## src/rtl/mem_arbiter_pkg.sv

```systemverilog
// Shared types for the two-requester memory arbiter: FSM state and grant encoding.
package mem_arbiter_pkg;

   typedef enum logic [1:0] {
      IDLE   = 2'd0,
      BUSY_I = 2'd1,
      BUSY_D = 2'd2
   } state_t;

   // Which requester a pick selects; GNT_I also doubles as the value of last_i
   // after a fetch completes.
   typedef enum logic {
      GNT_D = 1'b0,
      GNT_I = 1'b1
   } grant_t;

endpackage

```

## src/rtl/mem_arbiter_pick.sv

```systemverilog
// Combinational round-robin picker: a lone request wins; on a tie the side
// that was not served last wins (last_i=1 means fetch was served last).
module mem_arbiter_pick
   import mem_arbiter_pkg::*;
(
   input  logic i_req,
   input  logic d_req,
   input  logic last_i,
   output logic grant_valid,
   output logic grant_i
);

   grant_t gnt;

   // Pick the winner; meaningful only while grant_valid is high
   always_comb begin
      gnt = GNT_D;
      if (i_req && (!d_req || !last_i)) begin
         gnt = GNT_I;
      end
   end

   assign grant_valid = i_req | d_req;
   assign grant_i     = (gnt == GNT_I);

endmodule

```

## src/rtl/mem_arbiter.sv

```systemverilog
// Two-requester memory arbiter (fetch read port + data load/store port) onto
// one registered memory bus. Grants alternate round-robin; address/data are
// latched into the bus registers at grant. Optional performance counters are
// enabled by defining MEM_ARBITER_PERFCNT_EN.
//
// state  | meaning
// IDLE   | no transaction on the bus
// BUSY_I | fetch transaction in flight, waiting for bus_ack
// BUSY_D | data transaction in flight, waiting for bus_ack
module mem_arbiter
   import mem_arbiter_pkg::*;
#(
   parameter int ADDR_W = 32,
   parameter int DATA_W = 32
) (
   input  logic              clk,
   input  logic              Nrst,
   input  logic [ADDR_W-1:0] i_addr,
   input  logic              i_req,
   output logic              i_wait,
   output logic [DATA_W-1:0] i_data,
   input  logic [ADDR_W-1:0] d_addr,
   input  logic              d_req,
   input  logic              d_we,
   input  logic [DATA_W-1:0] d_wdata,
   output logic              d_wait,
   output logic [DATA_W-1:0] d_rdata,
   output logic [ADDR_W-1:0] bus_addr,
   output logic              bus_req,
   output logic              bus_we,
   output logic [DATA_W-1:0] bus_wdata,
   input  logic              bus_ack,
   input  logic [DATA_W-1:0] bus_rdata
`ifdef MEM_ARBITER_PERFCNT_EN
   ,
   output logic [31:0]       perf_i_grants,
   output logic [31:0]       perf_d_grants,
   output logic [31:0]       perf_conflict
`endif
);

   state_t              state_q, state_d;
   logic                last_i_q, last_i_d;
   logic [ADDR_W-1:0]   bus_addr_q, bus_addr_d;
   logic                bus_req_q, bus_req_d;
   logic                bus_we_q, bus_we_d;
   logic [DATA_W-1:0]   bus_wdata_q, bus_wdata_d;

   logic last_i_pick;
   logic grant_valid;
   logic grant_i;
   logic busy_ack;
   logic take_grant;

   // On an ack edge the pick must already see the side that just completed,
   // so the picker's history input is taken from the current BUSY state.
   always_comb begin
      last_i_pick = last_i_q;
      if (state_q == BUSY_I) begin
         last_i_pick = 1'b1;
      end else if (state_q == BUSY_D) begin
         last_i_pick = 1'b0;
      end
   end

   mem_arbiter_pick u_pick (
      .i_req       (i_req),
      .d_req       (d_req),
      .last_i      (last_i_pick),
      .grant_valid (grant_valid),
      .grant_i     (grant_i)
   );

   assign busy_ack   = (state_q != IDLE) && bus_ack;
   assign take_grant = ((state_q == IDLE) || busy_ack) && grant_valid;

   // Next-state and bus register loads; a completion and a new grant can
   // coincide, giving back-to-back transactions without an idle cycle.
   always_comb begin
      state_d     = state_q;
      last_i_d    = last_i_q;
      bus_addr_d  = bus_addr_q;
      bus_req_d   = bus_req_q;
      bus_we_d    = bus_we_q;
      bus_wdata_d = bus_wdata_q;
      if (busy_ack) begin
         last_i_d  = (state_q == BUSY_I);
         state_d   = IDLE;
         bus_req_d = 1'b0;
      end
      if (take_grant) begin
         bus_req_d = 1'b1;
         if (grant_i) begin
            state_d     = BUSY_I;
            bus_addr_d  = i_addr;
            bus_we_d    = 1'b0;
            bus_wdata_d = '0;
         end else begin
            state_d     = BUSY_D;
            bus_addr_d  = d_addr;
            bus_we_d    = d_we;
            bus_wdata_d = d_wdata;
         end
      end
   end

   // State and bus registers
   always_ff @(posedge clk or negedge Nrst) begin
      if (!Nrst) begin
         state_q     <= IDLE;
         last_i_q    <= 1'b0;
         bus_addr_q  <= '0;
         bus_req_q   <= 1'b0;
         bus_we_q    <= 1'b0;
         bus_wdata_q <= '0;
      end else begin
         state_q     <= state_d;
         last_i_q    <= last_i_d;
         bus_addr_q  <= bus_addr_d;
         bus_req_q   <= bus_req_d;
         bus_we_q    <= bus_we_d;
         bus_wdata_q <= bus_wdata_d;
      end
   end

   // A requester that dropped its request mid-flight gets no wait-low pulse
   assign i_wait    = !((state_q == BUSY_I) && bus_ack && i_req);
   assign d_wait    = !((state_q == BUSY_D) && bus_ack && d_req);
   assign i_data    = bus_rdata;
   assign d_rdata   = bus_rdata;
   assign bus_addr  = bus_addr_q;
   assign bus_req   = bus_req_q;
   assign bus_we    = bus_we_q;
   assign bus_wdata = bus_wdata_q;

`ifdef MEM_ARBITER_PERFCNT_EN
   logic [31:0] perf_i_q, perf_i_d;
   logic [31:0] perf_d_q, perf_d_d;
   logic [31:0] perf_c_q, perf_c_d;

   // Grant counts per side, plus cycles in which any requester is stalled
   always_comb begin
      perf_i_d = perf_i_q;
      perf_d_d = perf_d_q;
      perf_c_d = perf_c_q;
      if (take_grant && grant_i) begin
         perf_i_d = perf_i_q + 32'd1;
      end
      if (take_grant && !grant_i) begin
         perf_d_d = perf_d_q + 32'd1;
      end
      if ((i_req && i_wait) || (d_req && d_wait)) begin
         perf_c_d = perf_c_q + 32'd1;
      end
   end

   // Counter registers
   always_ff @(posedge clk or negedge Nrst) begin
      if (!Nrst) begin
         perf_i_q <= '0;
         perf_d_q <= '0;
         perf_c_q <= '0;
      end else begin
         perf_i_q <= perf_i_d;
         perf_d_q <= perf_d_d;
         perf_c_q <= perf_c_d;
      end
   end

   assign perf_i_grants = perf_i_q;
   assign perf_d_grants = perf_d_q;
   assign perf_conflict = perf_c_q;
`endif

endmodule

```

## config.mk

```make
export PLATFORM = asap7
export DESIGN_NAME = mem_arbiter
export DESIGN_NICKNAME = d
export VERILOG_FILES = /design/src/rtl/mem_arbiter_pkg.sv /design/src/rtl/mem_arbiter_pick.sv /design/src/rtl/mem_arbiter.sv
export SDC_FILE = /design/constraint.sdc
export NUM_CORES = 1
export LEC_CHECK = 0
export BUFFER_PORTS_ARGS = -buffer_cell BUFx2_ASAP7_75t_R
export CAP_MARGIN = 25
export CORE_MARGIN = 1.2
export CORE_UTILIZATION = 46
export CORNER = BC
export DETAILED_ROUTE_END_ITERATION = 6
export PLACE_DENSITY = 0.94
export SYNTH_ARGS = -nofsm -noshare
export SYNTH_HDL_FRONTEND = slang
export SYNTH_HIERARCHICAL = 1
export SYNTH_MINIMUM_KEEP_SIZE = 0
export SYNTH_SLANG_ARGS = --single-unit
```

## constraint.sdc

```tcl
# times in ps, capacitances in fF
create_clock -name clk -period 270 [get_ports clk]
set_clock_uncertainty 15 [all_clocks]
set_input_delay 0 -clock clk [delete_from_list [all_inputs] [get_ports clk]]
set_output_delay 0 -clock clk [all_outputs]
set_load 10 [all_outputs]
```

==> impl_metrics.csv, run 1 <==
group,metric,value,unit
status,status,"finished, violations left",
status,violations,"hold timing",
synth,synth_most_common_cell,"AO21x1",
sta,tightest_slew,164,ps
synth,yosysTopAreaCellShare,0.464,
sta,rsz0062_at_grt,"no",
drt,wl,2.05,mm
setup_path,crit_chain,"INVx1 > MAJx2 > AOI21x1 > INVx3 > BUFx6f > AND4x1 > BUFx2 > AO21x2 > BUFx2",
global_route,grtUsageTotal,0.111,
global_route,grt_max_degree,69,
power_and_ir_drop,pwr-share-seq,0.253,
place,pre_cts_slack,46.1,ps
sta,hold_viol_final,12,
setup_path,start_kind,"flop",
sta,setup_ws,5.17,ps
finish,antenna-diode-count,0,
drt,postRouteAntennaNets,0,
power_and_ir_drop,intPower,0.00106,W
place,port_buffers,169,
place,dpl-instance-area,67.6,um^2
setup_path,path_delay_family,"buffers and inverters",
floorplan,die-width,13.5,um
synth,synth_cell_types,19,
synth,syn-cell-area,56.4,um^2
place,dp_hpwl,1.03,mm
finish,fillers,480,
power_and_ir_drop,sw_frac_of_total,0.446,
clock_tree,clk_path_buf_depth,2,
finish,synthToLayoutAreaGrowth,63.6,%
sta,setup_viol,0,
synth,syn_avg_cell_area,0.126,um^2
clock_tree,cts-root-buf,"BUFx4",
power_and_ir_drop,ir_worst_vdd,0.0117,V
synth,ys_top_cells_by_count,"89 x AO21x1, 84 x BUFx2, 73 x INVx1, 69 x DFFASRHQNx1, 35 x AND4x1",
synth,async_flop_share,1.00,
drt,wl_per_cell,2.04,um
setup_path,critical_path_buf_inv_count,5,
setup_path,cp-end-kind,"flop",
floorplan,die-area,181,um^2
clock_tree,clk_latency,47,ps
setup_path,cp_slowest_stage_delay,47,ps
drt,drc_errors,0,
global_route,grt_pass1_wl,2.57,mm
synth,yosysWarnings,33,
floorplan,rows,40,
synth,synth_seq_cells,69,
worst_hold_path,hold_class,"input port to flop",
setup_path,critPathSlowestCell,"DFFASRHQNx1",
setup_path,r2r_slack,5,ps
floorplan,initial_core_util,0.474,
floorplan,io_pins,266,
finish,drive_above_1_share,0.634,
power_and_ir_drop,power.switching,0.000857,W
job,cap_viol_max_count,0,
synth,seq_area_frac_synth,0.464,
drt,via_per_inst,6.23,
setup_path,path_max_fanout,31,
global_route,grt.overflow.total,0,
place,finalWeightedCongestion,0.529,
drt,drtIter0Drc,100,
synth,syn_inst,448,
setup_path,crit_required,289,ps
clock_tree,cts_tree,"built",
finish,fin_area,92.3,um^2
sta,post-route-period-util,0.981,
power_and_ir_drop,power_density,20800,nW/um^2
floorplan,core_region_area,119,um^2
sta,whs,-1.96,ps
floorplan,die_h,13.5,um
finish,nNetsFinal,1052,
power_and_ir_drop,pwr-share-clk,0.175,
setup_path,worstPathArrival,284,ps
power_and_ir_drop,comb_power_share,0.572,
global_route,grt_pass1_vias,5298,
power_and_ir_drop,power,0.00192,W
synth,yosysTopAreaCell,"DFFASRHQNx1",
clock_tree,cts_setup_buffers,0,
drt,vias,6249,
setup_path,crit_path_frequent_cell,"BUFx2",
synth,synthFlopType,"DFFASRHQNx1",
clock_tree,clock-sinks,69,
sta,slew_violations,0,
clock_tree,h-tree-depth,3,
clock_tree,numCtsBuffers,9,
clock_tree,clk_pin_slew,18,ps
sta,min_period,265,ps
power_and_ir_drop,cellLeakagePower,46.8,nW
setup_path,path_class,"flop to flop",
sta,slew_headroom,0.487,
sta,timing.fmax,3780,MHz
drt,first_pass_iters,4,
sta,tns,0,ps
synth,ys_top_cells_by_area,"DFFASRHQNx1 46%, AO21x1 14%, BUFx2 11%",
## sequential cells by signal, summed over array words and instances (netlist names)
signal     flops
bus_we         1
bus_wdata     32
bus_req        1
last_i_q       1
state_q        2
bus_addr      32
## logic make-up after synthesis
logic type,count (synthesis),share of synthesized area
AO/OA/AOI/OAI,138,0.228
adder cells (fa/ha/maj),1,0.00233
buffers and inverters,170,0.188
flip-flops,69,0.464
other,1,0.000776
AND/OR/NAND/NOR,69,0.117
## cells in the final DEF, fill, tap and decap left out
| cell | instances |
|---|---|
| AND2x2 | 32 |
| AND4x1 | 35 |
| AO21x1 | 89 |
| AO21x2 | 11 |
| AO32x1 | 1 |
| AOI21x1 | 2 |
| BUFx12 | 4 |
| BUFx2 | 478 |
| BUFx3 | 5 |
| BUFx4 | 9 |
| BUFx6f | 3 |
| DFFASRHQNx1 | 69 |
| INVx1 | 73 |
| INVx2 | 1 |
| INVx3 | 1 |
| INVx4 | 3 |
| MAJx2 | 1 |
| NAND2x2 | 1 |
| OA211x2 | 2 |
| OA21x2 | 33 |
| OR2x2 | 1 |
| TIEHIx1 | 69 |
## worst min-delay path: cells and delay by family
family	cells	cell delay (ps)
simple gates	1	12
buf+inv	3	34
compound gates	2	27
## worst paths after layout
path / startpoint / endpoint / depth (start not counted)
max in group asynchronous: Nrst / bus_addr[17] / 6
min reg2reg: bus_req / bus_req / 1
min: i_addr[21] / bus_addr[21] / 6
min in group asynchronous: Nrst / bus_wdata[21] / 6
max reg2reg: state_q[0] / bus_wdata[17] / 9
max: state_q[0] / bus_wdata[17] / 9
## through the flow
step	hold slack [ps]	util	cells
2_1_floorplan	-31.9	-	516
3_3_place_gp	-14.7	0.568	678
3_5_place_dp	-14.7	0.568	678
4_1_cts	-38.0	0.672	835
5_1_grt	-3.57	0.775	1003
6_report	-1.96	0.775	1003
## power groups by stage
stage	clock network, W	registers, W	logic [W]
after floorplan	0	0.000488	0.000739
after global placement	0	0.000490	0.000804
after detailed placement	0	0.000492	0.000811
after CTS	0.000336	0.000483	0.000896
after global routing	0.000349	0.000489	0.00113
final	0.000337	0.000485	0.00110
## per-layer routing
metal / wire [um] / global-route usage
M3: 1040 / 0.232
M6: 0 / 0.00308
M4: 306 / 0.0413
M2: 538 / 0.212
M5: 161 / 0.0558
M7: 0 / 0
## repair_timing
action                                  CTS  global route
endpoints found under the setup margin    0             5
hold buffers                            141           168
endpoints found under the hold margin   166           101
resized for setup                         0             1
## final cells by class
class,instances,area (um^2),area share
timing repair buffer,486,35.7,0.387
tap,80,2.33,0.0253
multi-input combinational,208,19.6,0.212
sequential,69,26.2,0.284
tie,69,3.02,0.0327
clock inverter,3,0.262,0.00284
inverter,75,3.32,0.0360
clock buffer,13,1.85,0.0201
No activity file was read; power rests on OpenSTA's default activity.
==> run 2, diff against run 1 <==
--- a/config.mk
+++ b/config.mk
@@ -11,6 +11,7 @@
 export CORE_UTILIZATION = 46
 export CORNER = BC
 export DETAILED_ROUTE_END_ITERATION = 6
+export GPL_TIMING_DRIVEN = 0
 export PLACE_DENSITY = 0.94
 export SYNTH_ARGS = -nofsm -noshare
 export SYNTH_HDL_FRONTEND = slang
==> run 2 against run 1 <==
  * The run now ends clean
  * Die area unchanged
  * Clock power down 9.2%
  * Critical path depth unchanged
  * Wire length up 16%
  * Worst setup slack better by 2.5 ps
  * Design area up 11%
  * Flip-flop and latch count unchanged
  * Non-clock buffer count up 139
  * Largest power group unchanged
  * Highest routed layer unchanged
==> impl_metrics.csv, run 2 (synthesis results as in run 1) <==
group,metric,value,unit
setup_path,rr_worst_depth,9,
sta,hold_viol_final,0,
floorplan,die_h,13.5,um
global_route,grt_pass1_vias,5985,
finish,final_common_cell,"BUFx2",
finish,drive_above_1_share,0.683,
sta,slew_violations,0,
sta,min_period,262,ps
clock_tree,clk_path_buf_depth,2,
setup_path,path_max_fanout,10,
floorplan,core_region_area,119,um^2
clock_tree,h-tree-depth,3,
floorplan,die-area,181,um^2
status,status,"finished clean",
drt,drc_errors,0,
drt,wl_per_cell,2.09,um
floorplan,io_pins,266,
finish,final_core_util,0.862,
clock_tree,clk_latency,46,ps
drt,vias,7083,
clock_tree,numCtsBuffers,9,
sta,setup_viol,0,
clock_tree,clk_pin_slew,17,ps
finish,fillers,432,
floorplan,die-width,13.5,um
power_and_ir_drop,power_density,19100,nW/um^2
sta,whs,0.444,ps
worst_hold_path,hold_class,"input port to flop",
finish,synthToLayoutAreaGrowth,81.8,%
sta,slew_headroom,0.646,
finish,antenna-diode-count,0,
clock_tree,clock-sinks,69,
finish,nNetsFinal,1191,
setup_path,crit_chain,"MAJx2 > AOI21x1 > INVx2 > BUFx3 > BUFx2 > AO21x1 > BUFx2 > OA21x2 > BUFx2",
power_and_ir_drop,ir_worst_vdd,0.0123,V
setup_path,path_class,"flop to flop",
global_route,grt_pass1_wl,2.92,mm
place,port_buffers,233,
drt,postRouteAntennaNets,0,
setup_path,start_kind,"flop",
worst_hold_path,whs_path_depth,6,
place,dp_hpwl,1.26,mm
drt,first_pass_iters,4,
drt,drtIter0Drc,185,
sta,rsz0062_at_grt,"no",
global_route,grt_max_degree,70,
setup_path,critPathSlowestCell,"DFFASRHQNx1",
floorplan,initial_core_util,0.474,
setup_path,cp-end-kind,"flop",
power_and_ir_drop,cellLeakagePower,53.2,nW
setup_path,crit_required,298,ps
clock_tree,cts_tree,"built",
global_route,grtUsageTotal,0.126,
global_route,grt.overflow.total,0,
sta,tns,0,ps
sta,timing.fmax,3810,MHz
sta,post-route-period-util,0.972,
sta,tightest_slew,113,ps
drt,wl,2.39,mm
setup_path,worstPathArrival,290,ps
job,cap_viol_max_count,0,
finish,final_cell_mix,"613 x BUFx2, 89 x AO21x1, 72 x INVx1, 69 x DFFASRHQNx1, 69 x TIEHIx1",
place,finalWeightedCongestion,0.537,
clock_tree,cts-root-buf,"BUFx4",
setup_path,cp_slowest_stage_delay,58,ps
drt,via_per_inst,6.20,
floorplan,rows,40,
setup_path,crit_path_frequent_cell,"BUFx2",
clock_tree,cts_setup_buffers,0,
==> run 2: power by group <==
group | internal, W | total [W] | switching (W) | leakage (nW)
combinational | 0.000472 | 0.00117 | 0.000693 | 43.7
clock | 0.000163 | 0.000306 | 0.000144 | 1.53
sequential | 0.000452 | 0.000487 | 0.0000347 | 8.00
total | 0.00109 | 0.00196 | 0.000872 | 53.2
==> run 2: what timing repair did <==
action                                 in CTS  in global routing
hold buffers                              172                124
resized for setup                           0                  2
setup endpoints to repair                   0                  7
endpoints found under the hold margin     138                 63
==> run 2: metal layers <==
layer / GRT usage / wire length [um] / vias to the layer above
M7: 0 / 0 / -
M6: 0 / 0 / 0
M5: 0.0695 / 205 / 0
M4: 0.0516 / 382 / 183
M3: 0.256 / 1170 / 828
M2: 0.243 / 625 / 3534
M1: - / - / 2538
==> run 2: through the flow <==
stage               total power (W)  cell area (um^2)  std cells  setup WS, ps
floorplan                   0.00123              59.4        516          58.7
global placement            0.00143              78.7        829          37.4
detailed placement          0.00143              78.7        829          33.1
CTS                         0.00184              93.1       1017          7.24
global route                0.00200               103       1142          2.35
finish                      0.00196               103       1142          7.67
==> run 2: final timing paths <==
kind,from,to,slack [ps]
max in group asynchronous,Nrst,bus_addr[22],198
worst max-delay path,state_q[1],bus_addr[8],8
worst max register to register,state_q[1],bus_addr[8],8
min in group asynchronous,Nrst,bus_wdata[15],9
worst min-delay path,i_addr[15],bus_addr[15],0.4
worst min register to register,bus_req,bus_req,24
==> run 2: critical path: cells and delay by family, from the launching register on <==
kind / cells / cell delay, ps
AO/OA/AOI/OAI: 3 / 63
adder cells (fa/ha/maj): 1 / 30
buffers and inverters: 5 / 87
flip-flops: 1 / 58
==> run 2: layout make-up <==
class,instances,area [um^2],area share
clock inverters,2,0.160,0.00156
well taps,80,2.33,0.0228
inverters,75,3.32,0.0324
tie cells,69,3.02,0.0294
clock buffers,14,1.75,0.0171
plain buffers,95,7.30,0.0712
flip-flops and latches,69,26.2,0.255
repair buffers,530,38.9,0.379
multi-input cells,208,19.6,0.191
==> run 3, diff against run 2 <==
--- a/config.mk
+++ b/config.mk
@@ -8,13 +8,11 @@
 export BUFFER_PORTS_ARGS = -buffer_cell BUFx2_ASAP7_75t_R
 export CAP_MARGIN = 25
 export CORE_MARGIN = 1.2
-export CORE_UTILIZATION = 46
+export CORE_UTILIZATION = 47
 export CORNER = BC
 export DETAILED_ROUTE_END_ITERATION = 6
 export GPL_TIMING_DRIVEN = 0
 export PLACE_DENSITY = 0.94
 export SYNTH_ARGS = -nofsm -noshare
 export SYNTH_HDL_FRONTEND = slang
-export SYNTH_HIERARCHICAL = 1
-export SYNTH_MINIMUM_KEEP_SIZE = 0
 export SYNTH_SLANG_ARGS = --single-unit
==> constraint.sdc (replaced) <==
# times in ps, capacitances in fF
create_clock -name clk -period 270 [get_ports clk]
set_clock_uncertainty 15 [all_clocks]
set_input_delay 40.5 -clock clk [delete_from_list [all_inputs] [get_ports clk]]
set_output_delay 40.5 -clock clk [all_outputs]
set_load 10 [all_outputs]
==> run 3 against run 2 <==
  * Largest cell class unchanged
  * Count of clock-buffer cells in the layout did not move
  * Clock power is 15% lower
  * Critical endpoint is now i_wait
  * Core utilization shrank 16 points
  * Largest power group unchanged
  * Fmax is 15% higher
  * Total power grew 0.26%
==> impl_metrics.csv, run 3 <==
group,metric,value,unit
floorplan,io_pins,266,
synth,synthFlopType,"DFFASRHQNx1",
synth,yosysWarnings,1,
synth,yosysTopAreaCell,"DFFASRHQNx1",
drt,first_pass_iters,4,
global_route,grt_pass1_vias,5213,
global_route,grt_max_degree,70,
place,port_buffers,231,
synth,seq_area_frac_synth,0.436,
synth,ys_top_cells_by_area,"DFFASRHQNx1 44%, BUFx2 9.7%, NAND2x1 9.5%",
drt,postRouteAntennaNets,0,
place,dpl-instance-area,82.3,um^2
clock_tree,h-tree-depth,3,
floorplan,die_h,13.7,um
synth,syn-cell-area,60.1,um^2
drt,m2Wirelength,560,um
drt,vias,5375,
finish,final_cell_mix,"351 x BUFx2, 72 x INVx1, 69 x DFFASRHQNx1, 69 x TIEHIx1, 65 x NAND2x1",
setup_path,cp-end-kind,"output port",
synth,ys_top_cells_by_count,"80 x BUFx2, 72 x INVx1, 69 x DFFASRHQNx1, 65 x NAND2x1, 35 x OAI22x1",
setup_path,path_class,"flop to output port",
setup_path,path_max_fanout,6,
clock_tree,clk_path_buf_depth,2,
setup_path,start_kind,"flop",
power_and_ir_drop,sw_frac_of_total,0.490,
synth,yosysTopAreaCellShare,0.436,
drt,wl,1.71,mm
synth,syn_inst,454,
floorplan,initial_core_util,0.483,
power_and_ir_drop,power.switching,0.000963,W
synth,syn_avg_cell_area,0.132,um^2
power_and_ir_drop,comb_power_share,0.572,
global_route,grt.overflow.total,0,
drt,wl_per_cell,1.92,um
drt,wl_m3,717,um
finish,fin_area,86.8,um^2
clock_tree,cts-root-buf,"BUFx4",
setup_path,critPathSlowestCell,"DFFASRHQNx1",
power_and_ir_drop,cellLeakagePower,43.7,nW
worst_hold_path,hold_class,"input port to flop",
sta,rsz0062_at_grt,"no",
floorplan,core_region_area,124,um^2
synth,synth_most_common_cell,"BUFx2",
synth,synth_seq_cells,69,
finish,drive_above_1_share,0.562,
power_and_ir_drop,intPower,0.00100,W
floorplan,rows,41,
clock_tree,numCtsBuffers,9,
place,dp_hpwl,1.30,mm
drt,drtIter0Drc,107,
sta,tns,0,ps
power_and_ir_drop,pwr-share-clk,0.132,
sta,min_period,228,ps
drt,wl_m4,325,um
sta,hold_viol_final,0,
job,cap_viol_max_count,0,
finish,synthToLayoutAreaGrowth,44.6,%
place,finalWeightedCongestion,0.534,
clock_tree,clock-sinks,69,
clock_tree,clk_pin_slew,17,ps
clock_tree,cts_tree,"built",
setup_path,crit_required,215,ps
setup_path,worstPathArrival,172,ps
floorplan,die-width,13.7,um
power_and_ir_drop,ir_worst_vdd,0.0148,V
synth,synth_cell_types,24,
finish,final_core_util,0.698,
power_and_ir_drop,pwr-share-seq,0.297,
finish,antenna-diode-count,0,
global_route,grt_pass1_wl,2.66,mm
synth,async_flop_share,1.00,
global_route,grtUsageTotal,0.109,
finish,nNetsFinal,936,
clock_tree,ctsResizeCount,0,
finish,final_common_cell,"BUFx2",
sta,slew_headroom,0.615,
drt,via_per_inst,6.05,
floorplan,die-area,188,um^2
setup_path,crit_chain,"INVx2 > AND4x1 > INVx1 > BUFx2",
status,status,"finished clean",
power_and_ir_drop,power_density,22600,nW/um^2
sta,setup_viol,0,
sta,timing.fmax,4390,MHz
sta,post-route-period-util,0.844,
sta,tightest_slew,123,ps
setup_path,cp_slowest_stage_delay,53,ps
drt,drc_errors,0,
sta,slew_violations,0,
clock_tree,clk_latency,46,ps
## run 3: power groups by stage
| stage | Combinational, W | Clock (W) | Sequential (W) |
|---|---|---|---|
| final | 0.00112 | 0.000259 | 0.000583 |
| after global routing | 0.00115 | 0.000273 | 0.000588 |
| after CTS | 0.00112 | 0.000261 | 0.000582 |
| after detailed placement | 0.00111 | 0 | 0.000590 |
| after global placement | 0.00110 | 0 | 0.000589 |
| after floorplan | 0.000876 | 0 | 0.000579 |
## run 3: stage by stage
stage	setup slack, ps	hold WS (ps)	std cells	total power (W)
4_1_cts	42.2	4.82	886	0.00196
5_1_grt	36.5	4.03	888	0.00202
3_5_place_dp	59.8	23.5	835	0.00170
3_3_place_gp	62.1	23.2	835	0.00169
6_report	42.2	5.76	888	0.00196
2_1_floorplan	77.5	8.60	522	0.00145
## run 3: metal layers
metal,global-route usage,vias up,share of wire
M1,-,2037,-
M2,0.227,2697,0.33
M3,0.190,529,0.42
M4,0.0801,112,0.19
M5,0.0449,0,0.060
M6,0,0,0
M7,0,-,0
## run 3: logic make-up (layout without fill, tap and decap cells)
kind of cell,after synthesis,in the layout,synth area share
compound gates,78,78,0.168
buf+inv,171,455,0.189
flops,69,69,0.436
other cells,1,69,0.000728
simple gates,135,135,0.206
## run 3: repair_timing
item,4_1_cts,5_1_grt
endpoints found under the hold margin,35,4
hold buffers,36,1
setup buffers,0,0
## run 3: area by class of cell
cell class,instances,area (um^2)
timing repair buffer,269,19.9
buffer,98,8.16
inverter,73,3.21
tie,69,3.02
clock inverter,1,0.0729
sequential,69,26.2
tap,82,2.39
multi-input combinational,213,22.5
fill,633,37.5
clock buffer,14,1.49
## run 3: path summary, 6_finish.rpt
path / start / endpoint / slack (ps) / cells after the start
max: state_q[0] / i_wait / 42 / 4
min reg2reg: bus_wdata[6] / bus_wdata[6] / 24 / 1
min in group asynchronous: Nrst / bus_wdata[19] / 7 / 2
max in group asynchronous: Nrst / bus_addr[31] / 161 / 3
max reg2reg: state_q[0] / bus_wdata[13] / 52 / 6
min: d_wdata[12] / bus_wdata[12] / 6 / 4
## run 3: worst max-delay path: cells and delay by family (launching register included)
kind                   cells  cell delay (ps)
AND/OR/NAND/NOR            1               24
buffers and inverters      3               48
flip-flops                 1               53
